$ cat config.mk
export PLATFORM = asap7
export DESIGN_NAME = hazard_stall_unit
export DESIGN_NICKNAME = d
export VERILOG_FILES = /design/src/rtl/hazard_stall_unit_pkg.sv /design/src/rtl/hazard_stall_unit_reg_match.sv /design/src/rtl/hazard_stall_unit.sv
export VERILOG_INCLUDE_DIRS = /design/src /design/src/rtl
export SDC_FILE = /design/constraint.sdc
export NUM_CORES = 1
export LEC_CHECK = 0
export ABC_AREA = 1
export BUFFER_PORTS_ARGS = -buffer_cell BUFx4_ASAP7_75t_R
export CORE_MARGIN = 1.5
export CORE_UTILIZATION = 43
export CORNER = WC
export CTS_CLUSTER_DIAMETER = 8
export DETAILED_ROUTE_END_ITERATION = 16
export PLACE_DENSITY = 0.71
export SYNTH_ARGS = -nofsm -noshare
export SYNTH_HDL_FRONTEND = slang
export SYNTH_HIERARCHICAL = 1
export SYNTH_MINIMUM_KEEP_SIZE = 0
export SYNTH_SLANG_ARGS = --single-unit
export TNS_END_PERCENT = 10
$ cat constraint.sdc
# times in ps, capacitances in fF
create_clock -name clk -period 940 [get_ports clk]
set_clock_uncertainty 15 [all_clocks]
set_input_delay 94 -clock clk [delete_from_list [all_inputs] [get_ports clk]]
set_output_delay 94 -clock clk [all_outputs]
set_load 10 [all_outputs]
$ cat src/rtl/defs.v
// Shared width defines for the hazard/stall block.
// Register index width and multiply/divide countdown width.
`ifndef DEFS_V
`define DEFS_V
`define LEN_INST_REG 5
`define LEN_MD_CNT 4
`endif

$ cat src/rtl/hazard_stall_unit_pkg.sv
// Types and helpers shared by the hazard/stall unit.
// Optional stall counter is enabled with HAZARD_STALL_CNT_EN.
`ifndef DEFS_V
`include "defs.v"
`endif

package hazard_stall_unit_pkg;

  localparam int REG_W = `LEN_INST_REG;
  localparam int CNT_W = `LEN_MD_CNT;

  typedef logic [REG_W-1:0] reg_idx_t;
  typedef logic [CNT_W-1:0] md_cnt_t;

  typedef struct packed {
    logic pc_write;
    logic if_id_write;
    logic bubble;
    logic flush;
  } ctrl_t;

  // A stall freezes IF/ID and swallows any pending branch flush.
  function automatic ctrl_t ctrl_of(
    input logic stall,
    input logic taken
  );
    ctrl_t c;
    c.pc_write    = ~stall;
    c.if_id_write = ~stall;
    c.bubble      = stall;
    c.flush       = ~stall & taken;
    return c;
  endfunction

endpackage

$ cat src/rtl/hazard_stall_unit_reg_match.sv
// Destination-vs-source register match used by every hazard check.
// r0 never matches since it is never really written.
module reg_match
  import hazard_stall_unit_pkg::*;
(
  input  reg_idx_t dst,
  input  reg_idx_t rs,
  input  reg_idx_t rt,
  input  logic     uses_rt,
  output logic     hit
);

  assign hit = (dst != '0) &&
               ((dst == rs) ||
                (uses_rt && (dst == rt)));

endmodule

$ cat src/rtl/hazard_stall_unit.sv
// Load-use, branch and mul/div hazard detection with pipeline stall control.
// Define HAZARD_STALL_CNT_EN to add the 32-bit StallCount output.
`ifndef DEFS_V
`include "defs.v"
`endif

module hazard_stall_unit
  import hazard_stall_unit_pkg::*;
#(
  parameter int MD_LATENCY = 4
) (
  input  logic                     clk,
  input  logic                     rst_n,
  input  logic [`LEN_INST_REG-1:0] ID_Rs,
  input  logic [`LEN_INST_REG-1:0] ID_Rt,
  input  logic                     ID_UsesRt,
  input  logic                     ID_Branch,
  input  logic                     ID_ReadsHiLo,
  input  logic                     ID_MdStart,
  input  logic                     ID_EX_MemRead,
  input  logic                     ID_EX_RegWrite,
  input  logic [`LEN_INST_REG-1:0] ID_EX_Rd,
  input  logic                     EX_MEM_MemRead,
  input  logic [`LEN_INST_REG-1:0] EX_MEM_Rd,
  input  logic                     ID_BranchTaken,
  output logic                     PCWrite,
  output logic                     IF_ID_Write,
  output logic                     ID_EX_Bubble,
  output logic                     IF_ID_Flush,
  output logic                     MdBusy
`ifdef HAZARD_STALL_CNT_EN
  ,
  output logic [31:0]              StallCount
`endif
);

  localparam md_cnt_t MD_LOAD = md_cnt_t'(MD_LATENCY);

  logic    ex_hit;
  logic    mem_hit;
  logic    load_use;
  logic    br_hazard;
  logic    md_hazard;
  logic    stall;
  ctrl_t   ctrl;
  md_cnt_t md_cnt;

  reg_match u_ex_match (
    .dst     (ID_EX_Rd),
    .rs      (ID_Rs),
    .rt      (ID_Rt),
    .uses_rt (ID_UsesRt),
    .hit     (ex_hit)
  );

  reg_match u_mem_match (
    .dst     (EX_MEM_Rd),
    .rs      (ID_Rs),
    .rt      (ID_Rt),
    .uses_rt (ID_UsesRt),
    .hit     (mem_hit)
  );

  assign load_use  = ID_EX_MemRead & ex_hit;
  assign br_hazard = ID_Branch &
                     ((ID_EX_RegWrite & ex_hit) |
                      (EX_MEM_MemRead & mem_hit));
  assign md_hazard = MdBusy &
                     (ID_ReadsHiLo | ID_MdStart);
  assign stall     = load_use | br_hazard | md_hazard;

  assign ctrl         = ctrl_of(stall, ID_BranchTaken);
  assign PCWrite      = ctrl.pc_write;
  assign IF_ID_Write  = ctrl.if_id_write;
  assign ID_EX_Bubble = ctrl.bubble;
  assign IF_ID_Flush  = ctrl.flush;
  assign MdBusy       = (md_cnt != '0);

  // A start seen while busy is stalled, so it never reloads.
  always_ff @(posedge clk or negedge rst_n) begin
    if (!rst_n) begin
      md_cnt <= '0;
    end else if (ID_MdStart && !stall) begin
      md_cnt <= MD_LOAD;
    end else if (md_cnt != '0) begin
      md_cnt <= md_cnt - md_cnt_t'(1);
    end
  end

`ifdef HAZARD_STALL_CNT_EN
  always_ff @(posedge clk or negedge rst_n) begin
    if (!rst_n) begin
      StallCount <= '0;
    end else if (stall) begin
      StallCount <= StallCount + 32'd1;
    end
  end
`endif

endmodule

==> results.sh, run 1 <==
export IMPL_status="finished clean"
export IMPL_critical_path_buf_inv_count=4
export IMPL_cts_buffers=3
export IMPL_detail_route_iter0_violations=14
export IMPL_overflow=0
export IMPL_dp_cells=143
export IMPL_finalWorstSetupSlack_ps=422
export IMPL_async_flop_share=1.00
export IMPL_maxCapViolations=0
export IMPL_slew_viol_final=0
export IMPL_insertion_delay_ps=50
export IMPL_wl_m3_um=70
export IMPL_wirelength_um=191
export IMPL_multiInputGateArea_um2=7.67
export IMPL_wl_per_cell_um=1.31
export IMPL_grt_pass1_vias=756
export IMPL_ys_seq_area_frac=0.155
export IMPL_final_cells=146
export IMPL_slowest_delay_ps=52
export IMPL_synthCells=73
export IMPL_clockRootBuffer="BUFx2"
export IMPL_r2r_slack_ps=624
export IMPL_min_delay_path_class="in2async"
export IMPL_timing_final_hold_violations=0
export IMPL_yosysWarningCount=34
export IMPL_regMostFlops="md_cnt"
export IMPL_worstSetupEndpointType="primary output"
export IMPL_vias_per_cell=4.73
export IMPL_criticalPathCategory="in2out"
export IMPL_io_buffers=34
export IMPL_timing_rr_end="md_cnt[1]$_DFFE_PN0P_"
export IMPL_grt_use_total=0.0417
export IMPL_core_area_um2=21.8
export IMPL_syn2layout_area_growth_pct=48.4
export IMPL_grt_pass1_wl_um=322
export IMPL_cpMaxStageDelayCell="BUFx4"
export IMPL_m2_length_um=79
export IMPL_drtPass1Iterations=2
export IMPL_die_area_um2=60.4
export IMPL_clock_path_buffers=2
export IMPL_drive_gt1_frac=0.536
export IMPL_diodes=0
export IMPL_period_share=0.551
export IMPL_reg_top3="md_cnt: 4 flops"
export IMPL_place_ws_ps=420
export IMPL_hpwlAfterDp_um=188
export IMPL_fmax_mhz=1930
export IMPL_boundaryPins=35
export IMPL_min_period_ps=518
export IMPL_powerDensity_nw_per_um2=2900
export IMPL_ctsHoldBuffers=0
export IMPL_timing_slew_headroom=0.675
export IMPL_crit_arrival_ps=409
export IMPL_dieHeight_um=7.77
export IMPL_rows=17
export IMPL_worst_pin_slew_ps=104
export IMPL_critPathTopFamily="buffers and inverters"
export IMPL_cp_max_fo=3
export IMPL_start_util=0.449
export IMPL_cts_tree="built"
export IMPL_fin_hold_ws_ps=25.9
export IMPL_critPathRequiredTime_ps=831
export IMPL_wl_m4_um=21
export IMPL_start_kind="primary input"
export IMPL_worstReg2RegStart="md_cnt[0]$_DFFE_PN0P_"
export IMPL_avgSynthCellArea_um2=0.134
export IMPL_yosys_most_used_dff="DFFASRHQNx1"
export IMPL_finalSetupViolations=0
export IMPL_peakVddDrop_mv=1.61
export IMPL_worstPathCellList="BUFx4 > XOR2x2 > NOR2x1 > NAND3x1 > AOI21x1 > INVx1 > AOI21x1 > NOR2x1 > AND2x4 > INVx2 > BUFx4"
export IMPL_fin_tns_setup_ps=0
export IMPL_rr_worst_depth=5
export IMPL_p_leak_nw=155
export IMPL_grt_max_degree=5
export IMPL_cts_setup_buffers=0
export IMPL_fill_cells=124
export IMPL_ant_nets=0
export IMPL_final_core_util=0.666
export IMPL_num_vias=691
export IMPL_synthDistinctLibCells=22
export IMPL_cts_resized_gates=0
export IMPL_place_congestion=0.485
export IMPL_clock_sinks=4
export IMPL_drc=0
export IMPL_cts_clk_slew_worst_paths_ps=15
export IMPL_seq_area_um2=1.52
export IMPL_cts_htree_levels=1
export IMPL_rsz0062_at_grt="false"
export IMPL_die_w_um=7.77
export IMPL_largest_reg_flops=4
export IMPL_ys_seq_elements=4
export IMPL_synth_area_um2=9.78
export IMPL_nets=144
## Yosys cell counts, types with 2 or more instances
cell type,number,area [um^2]
XOR2x1,8,1.40
INVx1,5,0.219
OR4x1,2,0.204
AOI21x1,5,0.583
XOR2x2,10,1.60
AND3x1,2,0.175
INVx2,3,0.175
NAND2x1,2,0.175
XNOR2x2,3,0.481
DFFASRHQNx1,4,1.52
NAND3x1,5,0.802
NOR2x1,14,1.22
## worst reg2reg max path, stage delays in order, from the launching register on
cell and delay, ps:
DFFASRHQNx1 127, NAND3x2 56, NOR2x2 32, INVx4 17, NAND2x2 16, AOI21x1 20
## worst max path at each step
stage	startpoint	endpoint	slack, ps	cells past startpoint
after floorplan	ID_Rt[1]	PCWrite	450	9
after global placement	EX_MEM_Rd[1]	ID_EX_Bubble	421	10
after detailed placement	ID_EX_Rd[1]	ID_EX_Bubble	420	11
after CTS	EX_MEM_Rd[1]	ID_EX_Bubble	419	10
after global routing	ID_EX_Rd[1]	ID_EX_Bubble	407	11
final	ID_EX_Rd[1]	ID_EX_Bubble	422	11
## cell families after synthesis
group / after synthesis / synth area share
compound gates: 6 / 0.0715
flops: 4 / 0.155
simple gates: 31 / 0.356
buf+inv: 10 / 0.0566
other cells: 1 / 0.00447
xor+xnor: 21 / 0.356
## metrics by stage
step                instance area, um^2  power [mW]
CTS                                14.5      0.0425
floorplan                          9.91      0.0308
global placement                   14.3      0.0381
finish                             14.5      0.0421
detailed placement                 14.3      0.0384
global route                       14.5      0.0438
## layout by cell type (no fill, tap or decap), drive strengths merged
cell type   n
DFFASRHQN   4
OR4         2
INV         9
XNOR2       3
AND3        2
AND2        2
NAND2       3
NAND3       6
NOR2       15
XOR2       18
OAI21       1
AOI21       5
BUF        37
OR2         1
TIEHI       4
## power breakdown
part / switching [mW] / internal [mW] / total [mW]
registers: 0.00315 / 0.00604 / 0.00920
clock network: 0.00153 / 0.00250 / 0.00403
logic: 0.0159 / 0.0128 / 0.0288
total: 0.0206 / 0.0213 / 0.0421
## routing by layer
metal	global-route usage	up-vias	share of wire
M1	-	288	-
M2	0.0884	343	0.41
M3	0.0701	46	0.37
M4	0.0243	14	0.11
M5	0.0240	0	0.099
M6	0	0	0
M7	0	-	0
## layout make-up
type,count,area share
inverters,9,0.0331
tie cells,4,0.0120
flip-flops and latches,4,0.104
multi-input cells,58,0.528
well taps,34,0.0683
repair buffers,34,0.239
clock buffers,3,0.0151
Note: power is estimated with default switching activity, not from simulation.
==> run 2: changes to the inputs <==
- PLACE_DENSITY: 0.71 -> 0.74
- clock period: 940 -> 420 ps (I/O delays scaled with it)
==> run 2 against run 1 <==
Against the previous run:
- combinational power up 140%
- die area unchanged
- first-iteration DRC count down 71%
- design area up 2.5%
- critical path depth unchanged
- via count up 1.3%
- clock power up 110%
- setup slack worse by 410 ps
- largest cell class unchanged
- non-clock buffer count up 5
- sequential share of layout area down 0.26 points
- global-route usage about the same
- utilization up 1.7 points
==> results.sh, run 2 (synthesis results as in run 1) <==
export IMPL_p_comb_frac=0.719
export IMPL_rows=17
export IMPL_worstSetupEndpointType="primary output"
export IMPL_finish_instance_area_um2=14.9
export IMPL_placed_area_um2=14.4
export IMPL_grt_use_total=0.0415
export IMPL_start_util=0.449
export IMPL_reg_top3="md_cnt: 4 flops"
export IMPL_layout_cells_most_common="BUFx4"
export IMPL_rr_worst_depth=4
export IMPL_maxCapViolations=0
export IMPL_dieHeight_um=7.77
export IMPL_nets=149
export IMPL_grt_pass1_wl_um=322
export IMPL_wl_m4_um=28
export IMPL_cts_clk_slew_worst_paths_ps=14
export IMPL_grt_pass1_vias=732
export IMPL_netSwitchingFraction=0.485
export IMPL_timing_rr_end="md_cnt[2]$_DFFE_PN0P_"
export IMPL_power_frac_seq=0.191
export IMPL_drc=0
export IMPL_critPathRequiredTime_ps=363
export IMPL_insertion_delay_ps=49
export IMPL_power_frac_clock=0.090
export IMPL_period_share=0.966
export IMPL_worst_pin_slew_ps=79.9
export IMPL_grt_max_degree=5
export IMPL_cts_resized_gates=0
export IMPL_netSwitchingPower_uw=46.8
export IMPL_finalWorstSetupSlack_ps=14.3
export IMPL_place_congestion=0.488
export IMPL_fmax_mhz=2460
export IMPL_place_ws_ps=12.5
export IMPL_clock_sinks=4
export IMPL_final_cells=151
export IMPL_p_int_uw=49.7
export IMPL_peakVddDrop_mv=3.30
export IMPL_die_area_um2=60.4
export IMPL_regMostFlops="md_cnt"
export IMPL_ant_nets=0
export IMPL_p_leak_nw=160
export IMPL_slew_viol_final=0
export IMPL_cp_max_fo=3
export IMPL_timing_slew_headroom=0.750
export IMPL_hpwlAfterDp_um=179
export IMPL_core_area_um2=21.8
export IMPL_r2r_slack_ps=108
export IMPL_diodes=0
export IMPL_crit_arrival_ps=349
export IMPL_fill_cells=113
export IMPL_wl_m3_um=76
export IMPL_total_power_uw=96.7
export IMPL_min_period_ps=406
export IMPL_cts_buffers=3
export IMPL_drive_gt1_frac=0.556
export IMPL_worstReg2RegStart="md_cnt[0]$_DFFE_PN0P_"
export IMPL_timing_final_hold_violations=0
export IMPL_syn2layout_area_growth_pct=52.2
export IMPL_clock_path_buffers=2
export IMPL_status="finished clean"
export IMPL_final_cell_mix="BUFx4, NOR2x1, XOR2x2"
export IMPL_io_buffers=34
export IMPL_wirelength_um=192
export IMPL_largest_reg_flops=4
export IMPL_boundaryPins=35
export IMPL_clockRootBuffer="BUFx2"
export IMPL_finalSetupViolations=0
export IMPL_dp_cells=144
export IMPL_m2_length_um=71
export IMPL_wl_per_cell_um=1.27
export IMPL_start_kind="primary input"
export IMPL_cts_htree_levels=1
export IMPL_powerDensity_nw_per_um2=6490
export IMPL_num_vias=700
export IMPL_die_w_um=7.77
export IMPL_vias_per_cell=4.64
export IMPL_detail_route_iter0_violations=4
export IMPL_cts_tree="built"
export IMPL_fin_tns_setup_ps=0
export IMPL_criticalPathCategory="in2out"
export IMPL_drtPass1Iterations=3
export IMPL_overflow=0
export IMPL_min_delay_path_class="in2async"
export IMPL_rsz0062_at_grt="false"
[run 2: cell type report]
cell class	instances	area [um^2]	share of cell area
multi-input combinational	58	7.67	0.515
inverter	9	0.481	0.0323
clock buffer	3	0.219	0.0147
sequential	4	1.52	0.102
tap	34	0.991	0.0666
tie	4	0.175	0.0118
timing repair buffer	39	3.83	0.258
[run 2: timing repair]
item | 4_1_cts | 5_1_grt
pin swaps | 0 | 0
hold buffers | 2 | 0
setup buffers | 1 | 1
endpoints found under the setup margin | 1 | 1
endpoints found under the hold margin | 4 | 0
[run 2: worst max-delay path by stage]
stage | to | from | slack, ps
6_report | ID_EX_Bubble | ID_EX_Rd[1] | 14
5_1_grt | ID_EX_Bubble | ID_EX_Rd[0] | 1
3_5_place_dp | ID_EX_Bubble | ID_EX_Rd[1] | 12
4_1_cts | ID_EX_Bubble | md_cnt[1]$_DFFE_PN0P_ | 8
3_3_place_gp | ID_EX_Bubble | ID_EX_Rd[1] | 15
2_1_floorplan | PCWrite | ID_Rt[1] | 34
[run 2: power by group through the flow]
stage | registers (mW) | logic [mW] | clock network, mW
floorplan | 0.0202 | 0.0487 | 0
global placement | 0.0206 | 0.0646 | 0
detailed placement | 0.0207 | 0.0649 | 0
CTS | 0.0192 | 0.0678 | 0.00876
global route | 0.0188 | 0.0719 | 0.00931
finish | 0.0185 | 0.0695 | 0.00865
[run 2: layer usage]
metal	track usage	share of wire	up-vias
M7	0	0	-
M6	0	0	0
M5	0.0240	0.078	0
M4	0.0208	0.15	10
M3	0.0717	0.40	43
M2	0.0883	0.37	352
M1	-	-	295
[run 2: critical path: stages]
cell,delay [ps]
BUFx4,37
XOR2x2,50
NOR2x1,19
NAND3x1,25
AOI21x1,17
INVx1,18
AOI21x1,16
NOR2x1,26
AND2x4,36
INVx2,9
BUFx4,52
[run 2: stage by stage]
step | utilization | hold slack (ps)
after detailed placement | 0.659 | 28.3
after floorplan | - | -1.25
final | 0.682 | 26.3
after global routing | 0.682 | 25.7
after global placement | 0.659 | 28.3
after CTS | 0.679 | 24.2
==> run 3: changes to the inputs <==
- REMOVE_ABC_BUFFERS: not set -> 1
==> run 3 against run 2 <==
Against the previous run:
- wire length rose by 2.6%
- flip-flop and latch count unchanged
- sequential power about the same
- setup slack worse by 1.6 ps
- non-clock buffer count grew 1
- clock power is 2% higher
- cell count is 0.66% higher
- global-route usage increased by 0.062 points
- critical path depth stayed put
- utilization grew 0.33 points
- worst hold slack got worse by 1.5 ps
- critical path type unchanged
==> results.sh, run 3 (synthesis results as in run 1) <==
export IMPL_rsz0062_at_grt="false"
export IMPL_layout_cells_most_common="BUFx4"
export IMPL_crit_arrival_ps=350
export IMPL_num_vias=716
export IMPL_finalSetupViolations=0
export IMPL_vias_per_cell=4.71
export IMPL_place_congestion=0.494
export IMPL_fill_cells=124
export IMPL_p_comb_frac=0.724
export IMPL_cts_htree_levels=1
export IMPL_rows=17
export IMPL_p_leak_nw=161
export IMPL_wl_per_cell_um=1.30
export IMPL_cts_resized_gates=0
export IMPL_grt_use_total=0.0421
export IMPL_hpwlAfterDp_um=188
export IMPL_min_delay_path_class="in2async"
export IMPL_critPathRequiredTime_ps=363
export IMPL_drtPass1Iterations=2
export IMPL_worst_pin_slew_ps=74.3
export IMPL_clock_path_buffers=2
export IMPL_grt_pass1_vias=768
export IMPL_boundaryPins=35
export IMPL_cp_max_fo=3
export IMPL_drc=0
export IMPL_start_kind="primary input"
export IMPL_criticalPathCategory="in2out"
export IMPL_die_area_um2=60.4
export IMPL_worstSetupEndpointType="primary output"
export IMPL_diodes=0
export IMPL_m3_usage=0.0743
export IMPL_peakVddDrop_mv=3.07
export IMPL_fin_tns_setup_ps=0
export IMPL_dieHeight_um=7.77
export IMPL_dp_cells=144
export IMPL_timing_final_hold_violations=0
export IMPL_use_m4=0.0208
export IMPL_final_cells=152
export IMPL_ant_nets=0
export IMPL_drive_gt1_frac=0.559
export IMPL_cts_buffers=3
export IMPL_final_cell_mix="BUFx4, NOR2x1, XOR2x2"
export IMPL_netSwitchingFraction=0.481
export IMPL_gr_max_usage_layer="M2"
export IMPL_fmax_mhz=2460
export IMPL_core_area_um2=21.8
export IMPL_timing_slew_headroom=0.768
export IMPL_period_share=0.970
export IMPL_status="finished clean"
export IMPL_netSwitchingPower_uw=47.0
export IMPL_detail_route_iter0_violations=5
export IMPL_die_w_um=7.77
export IMPL_p_int_uw=50.6
export IMPL_maxCapViolations=0
export IMPL_grt_max_degree=5
export IMPL_power_frac_clock=0.090
export IMPL_largest_reg_flops=4
export IMPL_power_frac_seq=0.186
export IMPL_insertion_delay_ps=49
export IMPL_grt_pass1_wl_um=326
export IMPL_slew_viol_final=0
export IMPL_cts_clk_slew_worst_paths_ps=14
export IMPL_powerDensity_nw_per_um2=6530
export IMPL_nets=150
export IMPL_overflow=0
export IMPL_clockRootBuffer="BUFx2"
export IMPL_cts_tree="built"
export IMPL_reg_top3="md_cnt: 4 flops"
export IMPL_min_period_ps=407
export IMPL_clock_sinks=4
export IMPL_regMostFlops="md_cnt"
export IMPL_wirelength_um=197
export IMPL_start_util=0.449
export IMPL_syn2layout_area_growth_pct=52.9
export IMPL_grt_util_m2=0.0811
export IMPL_io_buffers=34
[run 3: worst paths after layout]
| kind | start | end | slack [ps] | cells past startpoint |
|---|---|---|---|---|
| worst max-delay path | ID_EX_Rd[0] | ID_EX_Bubble | 13 | 11 |
| worst min-delay path | rst_n | md_cnt[1]$_DFFE_PN0P_ | 25 | 3 |
| worst max register to register | md_cnt[0]$_DFFE_PN0P_ | md_cnt[2]$_DFFE_PN0P_ | 116 | 4 |
| worst min register to register | md_cnt[3]$_DFFE_PN0P_ | md_cnt[3]$_DFFE_PN0P_ | 96 | 2 |
| max in group asynchronous | rst_n | md_cnt[3]$_DFFE_PN0P_ | 350 | 3 |
| min in group clk | ID_MdStart | md_cnt[2]$_DFFE_PN0P_ | 30 | 3 |
[run 3: what timing repair did]
| action | in CTS | in global routing |
|---|---|---|
| hold endpoints to repair | 4 | 0 |
| setup buffers | 1 | 2 |
| setup endpoints to repair | 3 | 2 |
| hold buffers | 2 | 0 |
| pin swaps | 0 | 0 |
[run 3: final cells by class]
class                           count  area (um^2)  area share
Timing Repair Buffer               40         3.91       0.261
Tie cell                            4        0.175      0.0117
Inverter                            9        0.481      0.0322
Clock buffer                        3        0.219      0.0146
Sequential cell                     4         1.52       0.101
Tap cell                           34        0.991      0.0663
Multi-Input combinational cell     58         7.67       0.513
[run 3: critical path, cell delays in order]
cell and delay (ps):
BUFx4 39, XOR2x2 52, NOR2x1 20, NAND3x1 22, AOI21x1 16, INVx1 18
AOI21x1 16, NOR2x1 25, AND2x4 36, INVx2 9, BUFx4 52
[run 3: power by group through the flow]
| stage | Combinational [mW] | Clock (mW) | Sequential [mW] |
|---|---|---|---|
| after global placement | 0.0646 | 0 | 0.0207 |
| after CTS | 0.0681 | 0.00890 | 0.0191 |
| after detailed placement | 0.0651 | 0 | 0.0208 |
| after floorplan | 0.0478 | 0 | 0.0202 |
| final | 0.0708 | 0.00879 | 0.0182 |
| after global routing | 0.0737 | 0.00932 | 0.0186 |
[run 3: metrics by stage]
stage	utilization	worst slack [ps]	power, mW	instance area (um^2)	hold slack [ps]
6_report	0.686	12.7	0.0977	15.0	24.7
5_1_grt	0.686	0.0490	0.102	15.0	24.0
4_1_cts	0.679	5.44	0.0961	14.8	23.8
3_5_place_dp	0.659	10.6	0.0859	14.4	28.3
3_3_place_gp	0.659	15.2	0.0852	14.4	28.2
2_1_floorplan	-	29.4	0.0681	9.84	-1.25
[run 3: per-layer routing]
layer  vias to the layer above  part of all wire  routed length (um)
M4                          17              0.13                  26
M7                           -                 0                   0
M3                          47              0.40                  79
M6                           0                 0                   0
M2                         354              0.34                  67
M1                         298                 -                   -
M5                           0              0.12                  24
